File: src/rtl/piso_serializer_if.sv
// -----------------------------------------------------------------------------
// piso_serializer_if
//
// Purpose:
//   Bundles the load handshake and serial output of piso_serializer, so the
//   producer/consumer side and the serializer connect through one port.
//
// Parameters:
//   WIDTH        parallel word width in bits
//
// Signals:
//   par_in       parallel word offered by the producer
//   load_valid   producer offers par_in
//   load_ready   serializer can accept a word this cycle
//   shift_en     consumer takes the current serial bit this cycle
//   ser_out      current serial bit
//   ser_valid    ser_out holds a valid frame bit
//   busy         frame in progress (same as ser_valid)
//   done         one-cycle pulse after the final frame bit is consumed
//
// Modports:
//   master       producer / bit consumer side
//   slave        the serializer itself
// -----------------------------------------------------------------------------
interface piso_serializer_if #(
   parameter int WIDTH = 8
) ();

   logic [WIDTH-1:0] par_in;
   logic             load_valid;
   logic             load_ready;
   logic             shift_en;
   logic             ser_out;
   logic             ser_valid;
   logic             busy;
   logic             done;

   modport master (
      output par_in,
      output load_valid,
      output shift_en,
      input  load_ready,
      input  ser_out,
      input  ser_valid,
      input  busy,
      input  done
   );

   modport slave (
      input  par_in,
      input  load_valid,
      input  shift_en,
      output load_ready,
      output ser_out,
      output ser_valid,
      output busy,
      output done
   );

endinterface : piso_serializer_if

File: src/rtl/piso_serializer.sv
// -----------------------------------------------------------------------------
// piso_serializer
//
// Purpose:
//   Parameterised parallel-in/serial-out shift register with a valid/ready
//   load handshake, a shift-enable stall, gap-free back-to-back frames and a
//   one-cycle end-of-frame pulse.
//
// Parameters:
//   WIDTH        data word width in bits (>= 2)
//   LSB_FIRST    0: MSB transmitted first, 1: LSB transmitted first
//
// Optional feature:
//   PISO_PARITY_EN  when defined, an even parity bit (XOR of the word) is sent
//                   after the data bits; the frame becomes WIDTH+1 bits.
//
// Ports:
//   clk          system clock, rising edge
//   rst_n        asynchronous active-low reset
//   bus          piso_serializer_if.slave: par_in, load_valid, shift_en in;
//                load_ready, ser_out, ser_valid, busy, done out
// -----------------------------------------------------------------------------
module piso_serializer #(
   parameter int WIDTH     = 8,
   parameter bit LSB_FIRST = 1'b0
) (
   input  logic                clk,
   input  logic                rst_n,
   piso_serializer_if.slave    bus
);

   localparam int               CNT_W    = $clog2(WIDTH + 1);
   localparam logic [CNT_W-1:0] LAST_CNT = CNT_W'(WIDTH - 1);

`ifdef PISO_PARITY_EN
   typedef enum logic [1:0] {
      S_IDLE   = 2'd0,
      S_SHIFT  = 2'd1,
      S_PARITY = 2'd2
   } state_e;
`else
   typedef enum logic {
      S_IDLE  = 1'b0,
      S_SHIFT = 1'b1
   } state_e;
`endif

   state_e           state_q, state_d;
   logic [WIDTH-1:0] shreg_q, shreg_d;
   logic [CNT_W-1:0] cnt_q,   cnt_d;
   logic             done_q,  done_d;
`ifdef PISO_PARITY_EN
   logic             parity_q, parity_d;
`endif

   logic             last_bit;
   logic             frame_end;
   logic             load_ready;
   logic             accept;
   logic [WIDTH-1:0] shreg_shifted;

   // Final data bit is on the line.
   assign last_bit = (state_q == S_SHIFT) && (cnt_q == LAST_CNT);

   // The final bit of the whole frame is consumed at the coming edge.
`ifdef PISO_PARITY_EN
   assign frame_end = (state_q == S_PARITY) && bus.shift_en;
`else
   assign frame_end = last_bit && bus.shift_en;
`endif

   // Gated by rst_n so the block never advertises readiness while held in
   // reset, and ready rises as soon as reset is released.
   assign load_ready = rst_n && ((state_q == S_IDLE) || frame_end);
   assign accept     = bus.load_valid && load_ready;

   // Shift toward the output end with zero fill.
   assign shreg_shifted = LSB_FIRST ? (shreg_q >> 1) : (shreg_q << 1);

   // ---------------------------------------------------------------------------
   // State and datapath registers
   // ---------------------------------------------------------------------------
   // NOTE: sequential state uses non-blocking assignments so every register
   // samples pre-edge values regardless of process evaluation order.
   always_ff @(posedge clk or negedge rst_n) begin
      if (!rst_n) begin
         state_q  <= S_IDLE;
         shreg_q  <= '0;
         cnt_q    <= '0;
         done_q   <= 1'b0;
`ifdef PISO_PARITY_EN
         parity_q <= 1'b0;
`endif
      end else begin
         state_q  <= state_d;
         shreg_q  <= shreg_d;
         cnt_q    <= cnt_d;
         done_q   <= done_d;
`ifdef PISO_PARITY_EN
         parity_q <= parity_d;
`endif
      end
   end

   // ---------------------------------------------------------------------------
   // Next-state logic
   // ---------------------------------------------------------------------------
   // NOTE: every signal gets a hold default before the case so no path leaves
   // it unassigned, which would otherwise infer a latch.
   always_comb begin
      state_d  = state_q;
      shreg_d  = shreg_q;
      cnt_d    = cnt_q;
      done_d   = frame_end;
`ifdef PISO_PARITY_EN
      parity_d = parity_q;
`endif

      unique case (state_q)
         S_IDLE: ;
         S_SHIFT: begin
            if (bus.shift_en) begin
               shreg_d = shreg_shifted;
               cnt_d   = cnt_q + 1'b1;
               if (last_bit) begin
                  cnt_d = '0;
`ifdef PISO_PARITY_EN
                  state_d = S_PARITY;
`else
                  state_d = S_IDLE;
`endif
               end
            end
         end
`ifdef PISO_PARITY_EN
         S_PARITY: begin
            if (bus.shift_en) state_d = S_IDLE;
         end
`endif
         default: state_d = S_IDLE;
      endcase

      // Accept is only possible in IDLE or as the frame finishes; either way
      // a fresh frame starts, which overrides the frame-end transition above.
      if (accept) begin
         shreg_d  = bus.par_in;
         cnt_d    = '0;
         state_d  = S_SHIFT;
`ifdef PISO_PARITY_EN
         parity_d = ^bus.par_in;
`endif
      end
   end

   // ---------------------------------------------------------------------------
   // Outputs: ser_out is taken straight from a register (or a register mux
   // selected by the state register), so it cannot glitch on input changes.
   // ---------------------------------------------------------------------------
   always_comb begin
      bus.load_ready = load_ready;
      bus.ser_valid  = (state_q != S_IDLE);
      bus.busy       = (state_q != S_IDLE);
      bus.done       = done_q;
      // Zero fill guarantees shreg is all-zero in IDLE, so ser_out reads 0.
      bus.ser_out    = LSB_FIRST ? shreg_q[0] : shreg_q[WIDTH-1];
`ifdef PISO_PARITY_EN
      if (state_q == S_PARITY) bus.ser_out = parity_q;
`endif
   end

endmodule : piso_serializer

File: src/flat_wrapper.sv
// flat-port wrapper written by rule: the top's interface ports become plain ports
module piso_serializer_flat 
#(
   parameter int WIDTH     = 8,
   parameter bit LSB_FIRST = 1'b0
)
  (clk, rst_n, bus_par_in, bus_load_valid, bus_shift_en, bus_load_ready, bus_ser_out, bus_ser_valid, bus_busy, bus_done);
  piso_serializer_if #(.WIDTH(WIDTH)) bus_i ();
  input  logic clk;
  input  logic rst_n;
  input wire logic [$bits(bus_i.par_in)-1:0] bus_par_in;
  input wire logic [$bits(bus_i.load_valid)-1:0] bus_load_valid;
  input wire logic [$bits(bus_i.shift_en)-1:0] bus_shift_en;
  output wire logic [$bits(bus_i.load_ready)-1:0] bus_load_ready;
  output wire logic [$bits(bus_i.ser_out)-1:0] bus_ser_out;
  output wire logic [$bits(bus_i.ser_valid)-1:0] bus_ser_valid;
  output wire logic [$bits(bus_i.busy)-1:0] bus_busy;
  output wire logic [$bits(bus_i.done)-1:0] bus_done;
  assign bus_i.par_in = bus_par_in;
  assign bus_i.load_valid = bus_load_valid;
  assign bus_i.shift_en = bus_shift_en;
  assign bus_load_ready = bus_i.load_ready;
  assign bus_ser_out = bus_i.ser_out;
  assign bus_ser_valid = bus_i.ser_valid;
  assign bus_busy = bus_i.busy;
  assign bus_done = bus_i.done;
  piso_serializer #(.WIDTH(WIDTH), .LSB_FIRST(LSB_FIRST)) u_core (.clk(clk), .rst_n(rst_n), .bus(bus_i));
endmodule
File: config.mk
export PLATFORM = ihp-sg13g2
export DESIGN_NAME = piso_serializer_flat
export DESIGN_NICKNAME = d
export VERILOG_FILES = /design/src/rtl/piso_serializer_if.sv /design/src/rtl/piso_serializer.sv /design/src/flat_wrapper.sv
export SDC_FILE = /design/constraint.sdc
export NUM_CORES = 1
export LEC_CHECK = 0
export BUFFER_PORTS_ARGS = -buffer_cell sg13g2_buf_2
export CORE_AREA = 20 20 83 86
export CTS_CLUSTER_SIZE = 6
export DETAILED_ROUTE_END_ITERATION = 8
export DIE_AREA = 0 0 103 106
export HOLD_SLACK_MARGIN = 0.12
export PLACE_DENSITY = 0.57
export SKIP_LAST_GASP = 1
export SLEW_MARGIN = 0
export SYNTH_ARGS = -nofsm -noshare
export SYNTH_HDL_FRONTEND = slang
export SYNTH_SLANG_ARGS = --single-unit
File: constraint.sdc
create_clock -name clk -period 1.4 [get_ports clk]
set_clock_uncertainty 0.15 [all_clocks]
set_input_delay 0.07 -clock clk [delete_from_list [all_inputs] [get_ports clk]]
set_output_delay 0.07 -clock clk [all_outputs]
set_load 0.05 [all_outputs]
==> flow_results.org, run 1 <==
** Synth
- Xor and xnor area share after synthesis :: roughly 3.5%
- After synthesis, the largest family of logic cells by area is multiplexers.
- Of the post-synthesis cell area, the part taken by muxes is between 20% and 30%.
- Share of the synthesized area in the top cell type :: between 50% and 60%
- Cell taking the most area after synthesis :: dfrbpq_1
- In this run, distinct cell masters in the synthesized netlist total 17.
- Synthesized net count :: between 70 and 80
- Synthesis inferred 14 register bits.
- Sequential cells were found to cover a little over half of the synthesized design area.
- Summing the areas of all and, or, nand and nor instances in the mapped netlist gives approximately an eighth of the synthesized area.
- After synthesis the cells add up to between 1000 and 1500 um2.
- Warnings, synthesis :: 1
- Sorting the synthesized cells by area gives the leading types as dfrbpq_1 54%, mux2_1 22%, nand2_1 5.8%.
- Cell count after synthesis :: 61
- Summing the areas of all compound-gate instances in the mapped netlist gives around 5.3% of the synthesized area.
- Mean Syn Cell Area :: a little over 20 um2

** Min path
- The worst hold path was traced through 4 stages.
- The startpoint identified for the worst hold timing path is bus_shift_en.
- In this run the worst hold path is classified as input pin to flip-flop.
- Hold Path Sink :: u_core.cnt_q[3]

** Detailed routing
- Wire length per cell after detailed routing :: ~22 um
- Total via count in the routed design :: between 500 and 600
- Residual DRC count :: 0
- Iteration-0 DRC Markers :: 18
- Number of detailed-routing iterations run before antenna repair :: 4
- Antenna violation net count after detailed routing :: 0
- Final wirelength :: between 2 and 2.5 mm
- Via count normalized by instance count :: 5.485

** Global route
- The via count of the first global-routing pass is a little under 600.
- Global-route usage over all layers :: 2.967%
- The first global-routing pass estimated around 3.5 mm of wire.
- Largest net degree at the start of global routing :: 9
- Overflow after GRT :: 0
- Initial antenna violation count :: 0

** Setup path
- The critical path crosses 5 cells after its start point.
- Endpoint of the worst-slack reg-to-reg timing path :: u_core.shreg_q[0]
- Maximum fanout along the worst path :: 4
- Number of buffers and inverters on the critical path :: 2
- In this run the register-to-register setup slack is around 71 ps.
- The largest single stage delay on the critical path is roughly 380 ps.
- At the worst endpoint, the arrival time is 1250 ps.
- STA classifies the critical path endpoint as a flip-flop.
- Required time at the endpoint of the critical path :: around 1300 ps
- Origin of the critical flop-to-flop path :: u_core.cnt_q[1]
- Worst-case reg-to-reg path depth :: 5
- Among all stages on the critical path, the largest delay is contributed by dlygate4sd3_1.
- Classification of the worst setup path :: flip-flop to flip-flop
- The worst setup path is launched from a flip-flop.
- Grouping stages by cell kind, the critical path spends the most delay in buffers and inverters.
- The signal on the critical path passes through nand4_1 > buf_1 > nor2_1 > dlygate4sd3_1 > a21o_1.

** Floorplan
- Floorplan die height :: between 100 and 150 um
- Num ports :: 17
- The initialized floorplan defines 16 standard-cell rows.
- Across the placement rows, the number of tap cells is 0.
- Starting utilization of the core area :: 33.37%
- Die Footprint :: 10,920 um2
- Core area :: 3774 um2
- Die span in x :: around 100 um

** Power
- Switching component of the power :: between 0.3 and 0.4 mW
- Dividing total power by cell area gives a power density of slightly above 800 nW/um2.
- Net switching is roughly a quarter of the power.
- Clk pwr share :: approximately 9.0%
- Static power due to leakage :: ~140 nW
- Overall power consumption after layout is estimated at 1.383 mW.
- Per report_power, the sequential group accounts for between 50% and 60% of the total.
- Internal power comes to slightly above 1 mW.
- In this run, the combinational gates consume 33.2% of the power.
- The worst-case IR drop observed on VDD is approximately 0.0029 V.

** Timing
- Final hold vios :: 0
- Worst Max-Slew Pin Slew :: roughly 270 ps
- Timing would allow up to roughly 750 MHz.
- Crit share post-route :: 94.89%
- Setup violators final :: 0
- The final-report max-slew violation count came to 0.
- Final setup slack of the worst path :: around 71 ps
- The number of max-fanout violations in the final report came to 0.
- Max_slew headroom :: about nine tenths
- For the finished layout, the period the worst path requires is 1329 ps.
- Hold Worst Slack :: roughly 150 ps
- Adding up every negative setup slack in the final design gives 0 ps.
- RSZ-0062 raised after global routing :: no

** CTS
- Clk root buf :: buf_2
- TritonCTS built the clock tree.
- Clock latency on the worst-skew pair, taken at its later pin, is about 180 ps.
- After clock tree synthesis, the clock-pin slew on the worst setup and hold paths is about 80 ps.
- Num CTS Buffers :: 3
- In this run the number of H-tree levels came out at 1.
- Clk sinks :: 14
- Max clock buf depth :: 2

** Placement
- In this run, placement finished with an instance count of 79.
- Before CTS, the worst setup slack after placement is about 87 ps.
- Post-detail-place hpwl :: around 1.6 mm
- Port buffering added 16 buffers.
- Routability-driven placement finished with a final weighted congestion of slightly below 0.5.
- Once placement finished, the instance area stood at about 1400 um2.

** Final layout
- Layout cell share with drive strength beyond 1 :: between 20% and 30%
- # nets final :: around 110
- Cells fill a little under half of the core in the end.
- In the layout the commonest cells are 20 x buf_2, 16 x dlygate4sd3_1, 15 x mux2_1.
- Post-route insts no fill :: between 90 and 100
- Relative to the synthesized area, the layout overhead comes to 35.88%.
- Commonest non-fill, non-tap cell in the layout :: buf_2
- Antenna cell count :: 0
- Area of all placed cells without fillers :: 1711 um2

** Run status
- Status :: finished, final reports clean

** Flow run
- Max-cap violations in this run came to 0.
## area by class of cell
| class | count | area (um2) |
|---|---|---|
| flip-flops and latches | 14 | 687.7 |
| fillers | 228 | 2063 |
| multi-input cells | 44 | 544.3 |
| repair buffers | 38 | 451.8 |
| clock buffers | 3 | 27.22 |
## cell families after synthesis
family | Yosys count
AO/OA/AOI/OAI | 7
buffers and inverters | 3
AND/OR/NAND/NOR | 19
flip-flops | 14
XOR/XNOR | 3
multiplexers | 15
## registers in the layout, summed over array words and instances (netlist names)
name	cells
u_core.bus.busy	1
u_core.bus.done	1
u_core.cnt_q	4
u_core.shreg_q	8
## Yosys cell counts, drive strengths merged
cell type	instances
a21oi	1
xnor2	2
nand4	1
xor2	1
a21o	1
nand3	1
nand2	10
nand3b	1
and2	3
nor2	1
buf	3
and3	1
nand2b	1
o21ai	5
mux2	15
dfrbpq	14
## what timing repair did
action	4_1_cts	5_1_grt
hold buffers	16	0
hold endpoints to repair	14	0
resized for setup	0	2
setup endpoints to repair	0	9
setup buffers	0	1
## per-layer routing
layer   GRT usage, %  routed length [um]
Metal5             0                   0
Metal4             0                   4
Metal3         5.300                1043
Metal2         6.759                1152
## worst max path at each step
| stage | startpoint | end | slack, ps |
|---|---|---|---|
| after floorplan | u_core.bus.busy | u_core.shreg_q[7] | 240 |
| after global placement | u_core.cnt_q[1] | u_core.shreg_q[6] | 160 |
| after detailed placement | u_core.cnt_q[0] | u_core.shreg_q[4] | 90 |
| after CTS | u_core.cnt_q[0] | u_core.shreg_q[4] | 50 |
| after global routing | u_core.cnt_q[1] | u_core.bus.busy | 6 |
| final | u_core.cnt_q[1] | u_core.shreg_q[0] | 70 |
## worst register-to-register path: cells and delay by family, from the launching register on
| family | cells | stage delay [ps] |
|---|---|---|
| flops | 1 | 240 |
| compound gates | 1 | 100 |
| buf+inv | 2 | 490 |
| simple gates | 2 | 230 |
## power by group through the flow
stage / logic, mW / clock network, mW / registers (mW)
floorplan: 0.274 / 0 / 0.832
global placement: 0.379 / 0 / 0.813
detailed placement: 0.387 / 0 / 0.812
CTS: 0.459 / 0.129 / 0.799
global route: 0.495 / 0.141 / 0.813
finish: 0.459 / 0.124 / 0.800
Note: power is estimated with default switching activity, not from simulation.
==> inputs of run 2 (changes only) <==
- CTS_BUF_LIST: default -> sg13g2_buf_16
==> run 2 against run 1 <==
Effect of this change:
- hold slack lost 11 ps
- setup slack lost 1.1 ps
- final cell count fell by 4.0%
- non-clock buffer count shrank 4
- final area rose by 3.0%
- critical path depth decreased by 1
- sequential cell count stayed put
- clock-buffer cell count unchanged
- die area is the same
==> flow_results.org, run 2 (synthesized netlist as in run 1, its figures left out) <==
** Setup path
- Data arrival time of the critical path :: around 1200 ps
- STA classifies the critical path startpoint as a flip-flop.
- Kind of capture point of the worst setup path :: flip-flop
- Endpoint of the worst-slack reg-to-reg timing path :: u_core.shreg_q[0]
- R2r setup slk :: a little over 70 ps
- The startpoint identified for the worst register-to-register timing path is u_core.cnt_q[0].
- Classification of the worst setup path :: flip-flop to flip-flop
- Worst-case reg-to-reg path depth :: 4
- Maximum fanout along the worst path :: 5
- For the worst setup path, the data required time is 1260 ps.

** Placement
- Number of cells in the design after placement :: 79
- Port Buffer Count :: 16
- Routability-driven placement finished with a final weighted congestion of just under 0.5.
- After legalization and detailed placement, the total HPWL measured 1.624 mm.
- Post-placement setup slack :: between 80 and 90 ps

** Detailed routing
- Number of detailed-routing iterations run before antenna repair :: 4
- In the detailed route, the total length drawn on Metal4 is approximately 8 um.
- Antenna violation net count after detailed routing :: 0
- Highest metal layer with signal wires :: Metal4
- For this block, wires on Metal2 add up to about 1.1 mm.
- Total via count in the routed design :: between 500 and 600
- Detailed routing placed a total of 1.008 mm of wire on Metal3.
- Residual DRC count :: 0
- The detailed router finished its first iteration with 5 violations.
- For this block, the routed nets add up to 2.130 mm of wire.
- Wire length per cell after detailed routing :: about 22 um
- Via count normalized by instance count :: approximately 5.5

** CTS
- Clock Pin Slew Worst Setup and Hold Paths :: 20 ps
- After clock tree synthesis, the setup repair step added 0 buffers.
- CTS tree :: done
- Number of H-tree levels :: 1
- CTS saw 14 sinks.
- Clock latency on the worst-skew pair, taken at its later pin, is 120 ps.
- Num CTS Buffers :: 3
- The root buffer cell chosen for the clock tree is buf_16.
- Max clock buf depth :: 2

** Timing
- Fmax :: around 750 MHz
- Hold Worst Slack :: roughly 140 ps
- Final hold vios :: 0
- Setup violators final :: 0
- Setup slack on the critical path of the routed design comes to 70.38 ps.
- Worst Max-Slew Pin Slew :: around 270 ps
- The worst path in the final design needs a cycle of approximately 1300 ps, including I/O delays and setup.
- Pins over their fanout limit :: 0
- RSZ-0062 raised after global routing :: no
- Total Neg Setup Slack :: 0 ps
- After layout, the worst path uses a little over nine tenths of the clock period.
- The final-report max-slew violation count was 0.
- Max_slew headroom :: roughly 90%

** Final layout
- Cells fill between 40% and 50% of the core in the end.
- In the layout the commonest cells are 17 x buf_2, 15 x mux2_1, 14 x dfrbpq_1.
- Number of flip-flops under the largest register name :: 8
- Commonest non-fill, non-tap cell in the layout :: buf_2
- Sequential cell area :: approximately 690 um2
- Layout cell share with drive strength beyond 1 :: between 20% and 30%
- Register with the most flip-flops :: u_core.shreg_q
- Post-route insts no fill :: 95
- Relative to the synthesized area, the layout overhead comes to 39.91%.
- 0 antenna diodes ended up in the layout.
- Area of the multi-input gates :: around 540 um2
- After filler insertion, the fill cell instance count of the layout stands at between 200 and 250.
- # nets final :: ~110
- Leading registers by flop count :: u_core.shreg_q x8, u_core.cnt_q x4

** Power
- Cell internal power dissipation :: between 1 and 1.5 mW
- The clock network burns around a quarter of the power.
- In this run switching power makes up ~22% of total power.
- IR Drop Worst-Case VDD :: around 0.0025 V
- Total power per unit cell area :: ~930 nW/um2
- Static power due to leakage :: ~140 nW
- The share of total power dissipated in sequential elements is approximately half.
- Switching component of the power :: ~0.37 mW
- Gate power share :: 25.1%

** Min path
- Beginning of the worst hold path :: u_core.cnt_q[3]
- Hold Path Sink :: u_core.cnt_q[3]
- The tightest min-delay check is of the flip-flop to flip-flop type.
- Number of instances on the worst hold path :: 1

** Global route
- The first global-routing pass estimated ~3.4 mm of wire.
- Number of global-route vias before repair :: between 500 and 600
- Overflow after GRT :: 0
- Global routing used 2.900% of the available tracks.
- The initial antenna violation count came to 0.
- Entering global routing, the biggest net connects 9 pins.

** Run status
- Status :: finished, final reports clean

** Floorplan
- In this run the horizontal extent of the chip is a little over 100 um.
- Die Footprint :: ~11,000 um2
- The initial utilization of the core area, before any placement, comes to about a third.
- The die is ~110 um tall.
- After floorplanning, the core was divided into 16 placement rows.
- Core area :: roughly 3800 um2
- For this floorplan the total number of well-tap instances is 0.
- Pin placement for this block handled 17 I/O pins.

** Flow run
- Across the run, the number of max-cap violations was 0.
run 2: cell types whose count changed in the layout (fill, tap and decap cells not counted):
cell,change
buf_16,+3
buf_2,-3
dlygate4sd3_1,-3
buf_1,-1
dfrbpq_1,+1
dfrbpq_2,-1
run 2: power by group through the flow:
stage / Sequential [mW] / Clock, mW / Combinational [mW]
floorplan: 0.832 / 0 / 0.274
global placement: 0.813 / 0 / 0.379
detailed placement: 0.812 / 0 / 0.387
CTS: 0.808 / 0.426 / 0.415
global route: 0.821 / 0.439 / 0.446
finish: 0.808 / 0.420 / 0.411
run 2: layout make-up:
class | instances | area share [%]
timing repair buffer | 34 | 22.45
sequential | 14 | 38.93
clock buffer | 3 | 7.724
multi-input combinational | 44 | 30.90
run 2: critical path: stages, from the launching register on:
cell and delay (ps):
dfrbpq_1 220, nand4_1 200, dlygate4sd3_1 440, nor2_1 90, a21o_1 120
run 2: what timing repair did:
item                                   4_1_cts  5_1_grt
endpoints found under the hold margin       11        0
resized for setup                            0        1
setup endpoints to repair                    0        1
hold buffers                                13        0
run 2: how the worst max path moves through the flow:
stage                    start           endpoint  depth (start not counted)
2_1_floorplan  u_core.bus.busy  u_core.shreg_q[7]                          3
3_3_place_gp   u_core.cnt_q[1]  u_core.shreg_q[6]                          5
3_5_place_dp   u_core.cnt_q[0]  u_core.shreg_q[4]                          5
4_1_cts        u_core.cnt_q[0]  u_core.shreg_q[0]                          4
5_1_grt        u_core.cnt_q[1]  u_core.shreg_q[0]                          4
6_report       u_core.cnt_q[0]  u_core.shreg_q[0]                          4
run 2: stage by stage:
step | instance area [um2] | total power, mW
after floorplan | 1259 | 1.106
after global placement | 1412 | 1.192
after detailed placement | 1412 | 1.199
after CTS | 1760 | 1.650
after global routing | 1762 | 1.706
final | 1762 | 1.639
run 2: per-layer routing:
layer / global-route usage (%) / vias up
Metal2: 6.345 / 224
Metal4: 0 / 0
Metal1: - / 294
Metal3: 5.365 / 2
Metal5: 0 / -
==> inputs of run 3 (changes only) <==
- CTS_BUF_LIST: sg13g2_buf_16 -> sg13g2_buf_4 sg13g2_buf_8
- clock period: 1.4 -> 1.53 ns (I/O delays scaled with it)
==> run 3 against run 2 <==
Effect of this change:
- routed wire length down 2.2%
- first-iteration DRC count rose to 4.0 times the previous value
- final cell count down 3.2%
- combinational power down 11%
- setup slack better by 29 ps
- sequential share of layout area up 3.0 points
- sequential cell count unchanged
- register-to-register slack better by 120 ps
- sequential power down 9.0%
- critical path type is now input pin to flip-flop
- critical endpoint is now u_core.shreg_q[7]
- largest power group unchanged
==> flow_results.org, run 3 (synthesized netlist as in run 1, its figures left out) <==
** Floorplan
- Core area :: 3774 um2
- In this run the count of I/O pins placed on the die edge is 17.
- During tapcell insertion the tool placed 0 well taps.
- Die span in x :: about 100 um
- Starting utilization of the core area :: 33.37%
- Floorplan die height :: roughly 110 um
- Die Footprint :: approximately 11,000 um2
- Row generation in the floorplan step produced 16 rows.

** Min path
- Number of instances on the worst hold path :: 5
- The tightest min-delay check is of the input pin to flip-flop type.

** Final layout
- The largest registers in the layout are u_core.shreg_q x8, u_core.cnt_q x4.
- The number of antenna diodes in the final layout is 0.
- The register with the most flip-flops in the layout has 8 of them.
- Post-route insts no fill :: about 90
- Layout cell share with drive strength beyond 1 :: roughly 21%
- Commonest non-fill, non-tap cell in the layout :: buf_2
- Area overhead of the layout relative to synthesis :: 29.97%
- # nets final :: ~110
- u_core.shreg_q holds more flip-flops than any other register.
- Commonest non-fill, non-tap cells in the layout :: 16 x buf_2, 15 x mux2_1, 14 x dfrbpq_1

** Global route
- Entering global routing, the biggest net connects 9 pins.
- Global-route usage over all layers :: roughly 2.8%
- The first global-routing pass estimated 3.304 mm of wire.
- Number of global-route vias before repair :: about 540
- The initial antenna violation count was 0.
- Overflow after GRT :: 0

** Timing
- For this run, the top clock speed supported by timing is between 600 and 700 MHz.
- RSZ-0062 raised after global routing :: no
- The hold violation count in the final report came to 0.
- Hold Worst Slack :: ~130 ps
- The number of max-fanout violations in the final report was 0.
- Total Neg Setup Slack :: 0 ps
- Time the final worst path needs with I/O delays and setup :: 1430 ps
- Setup violations remaining at the end of the flow were counted as 0.
- Max_slew headroom :: about nine tenths
- Worst Max-Slew Pin Slew :: approximately 280 ps
- The final-report max-slew violation count was 0.
- Crit share post-route :: just over 90%

** Flow run
- Max-cap violation count :: 0

** Power
- Static power due to leakage :: between 100 and 150 nW
- In this run the power density over the cells is around 760 nW/um2.
- Net switching is 24.65% of the power.
- Post-route total power :: 1.248 mW
- Clk pwr share :: around an eighth
- Switching component of the power :: between 0.3 and 0.4 mW
- Sequential power share :: around 59%
- IR analysis of the VDD net gives a maximum drop of between 0.003 and 0.004 V.
- Gate power share :: between 20 and 30%
- Cell internal power was estimated by the tool at 0.9400 mW.

** Detailed routing
- After detailed routing, the average wire length per cell comes to roughly 23 um.
- Across all layers, the routed design uses 507 vias.
- Iteration-0 DRC Markers :: 20
- Metal3 WL :: ~940 um
- Final wirelength :: around 2.1 mm
- The detailed router put a total of about 1.1 mm of wire on Metal2.
- Summed over all nets, wire length on Metal4 after detailed routing comes to approximately 2 um.
- In this run the remaining antenna-violating nets after routing total 0.
- After detailed routing, the number of remaining DRC violations is 0.
- Using the TritonRoute via totals, the vias-per-cell ratio works out to 5.511.
- The pre-antenna-repair detailed-routing pass consisted of 2 iterations.

** Setup path
- STA classifies the critical path endpoint as a flip-flop.
- In this run the worst path has a maximum fanout of 7.
- Classification of the worst setup path :: input pin to flip-flop
- STA classifies the critical path startpoint as an input pin.
- STA puts the critical path data required time at ~1400 ps.
- For the worst flop-to-flop path, the logic depth is 4.
- Data on the critical path arrives at its endpoint at about 1300 ps.

** CTS
- Quantity of hold-fixing buffers added after cts :: 12
- Clock latency on the worst-skew pair, taken at its later pin, is 170 ps.
- CTS resizes :: 0
- CTS tree :: done
- Number of H-tree levels :: 1
- Clk sinks :: 14
- Buffers added to address setup during post-CTS repair amount to 0.
- Max clock buf depth :: 2
- Clock Pin Slew Worst Setup and Hold Paths :: ~50 ps
- The root buffer cell chosen for the clock tree is buf_4.
- Clock tree synthesis inserted a total of 3 buffers.

** Placement
- Detailed placement finished with a half-perimeter wire length of 1.584 mm.
- Buffers placed on the I/O ports in this run total 16.
- In this run, placement finished with an instance count of a little under 80.
- Routability-driven placement finished with a final weighted congestion of roughly 0.48.

** Run status
- The run finished with clean final reports.
[run 3: through the flow]
step                setup slack [ps]  instance area [um2]  util [%]
floorplan                      368.7                 1259         -
global placement               235.9                 1397     37.02
detailed placement             191.9                 1397     37.02
CTS                            86.00                 1637     43.37
global route                   11.37                 1637     43.37
finish                         99.56                 1637     43.37
[run 3: layout make-up]
cell class	count	area, um2
Multi-Input combinational cell	44	544.3
Fill cell	234	2137
Timing Repair Buffer	31	362.9
Sequential cell	14	685.8
Clock buffer	3	43.55
[run 3: power groups by stage]
stage	clock network, mW	logic (mW)	registers (mW)
2_1_floorplan	0	0.251	0.761
3_3_place_gp	0	0.346	0.742
3_5_place_dp	0	0.352	0.742
4_1_cts	0.151	0.373	0.736
5_1_grt	0.162	0.403	0.746
6_report	0.147	0.366	0.735
[run 3: critical path: stages]
cell and delay (ps):
dlygate4sd3_1 350, buf_2 100, nand4_1 150, o21ai_1 180, nand2b_1 290, mux2_1 200
[run 3: path summary, 6_finish.rpt]
check                           startpoint                 to  slack (ps)
max in group asynchronous            rst_n  u_core.shreg_q[3]        1010
hold reg to reg            u_core.cnt_q[3]    u_core.cnt_q[3]         150
min in group asynchronous            rst_n    u_core.cnt_q[0]         140
setup / recovery              bus_shift_en  u_core.shreg_q[7]         100
hold / removal                       rst_n  u_core.shreg_q[0]         130
setup reg to reg           u_core.cnt_q[0]  u_core.shreg_q[7]         190
[run 3: per-layer routing]
metal   up-vias  share of wire, %  track usage [%]
Metal2      219                55            6.897
Metal1      286                 -                -
Metal3        2                45            4.674
Metal5        -                 0                0
Metal4        0             0.096                0
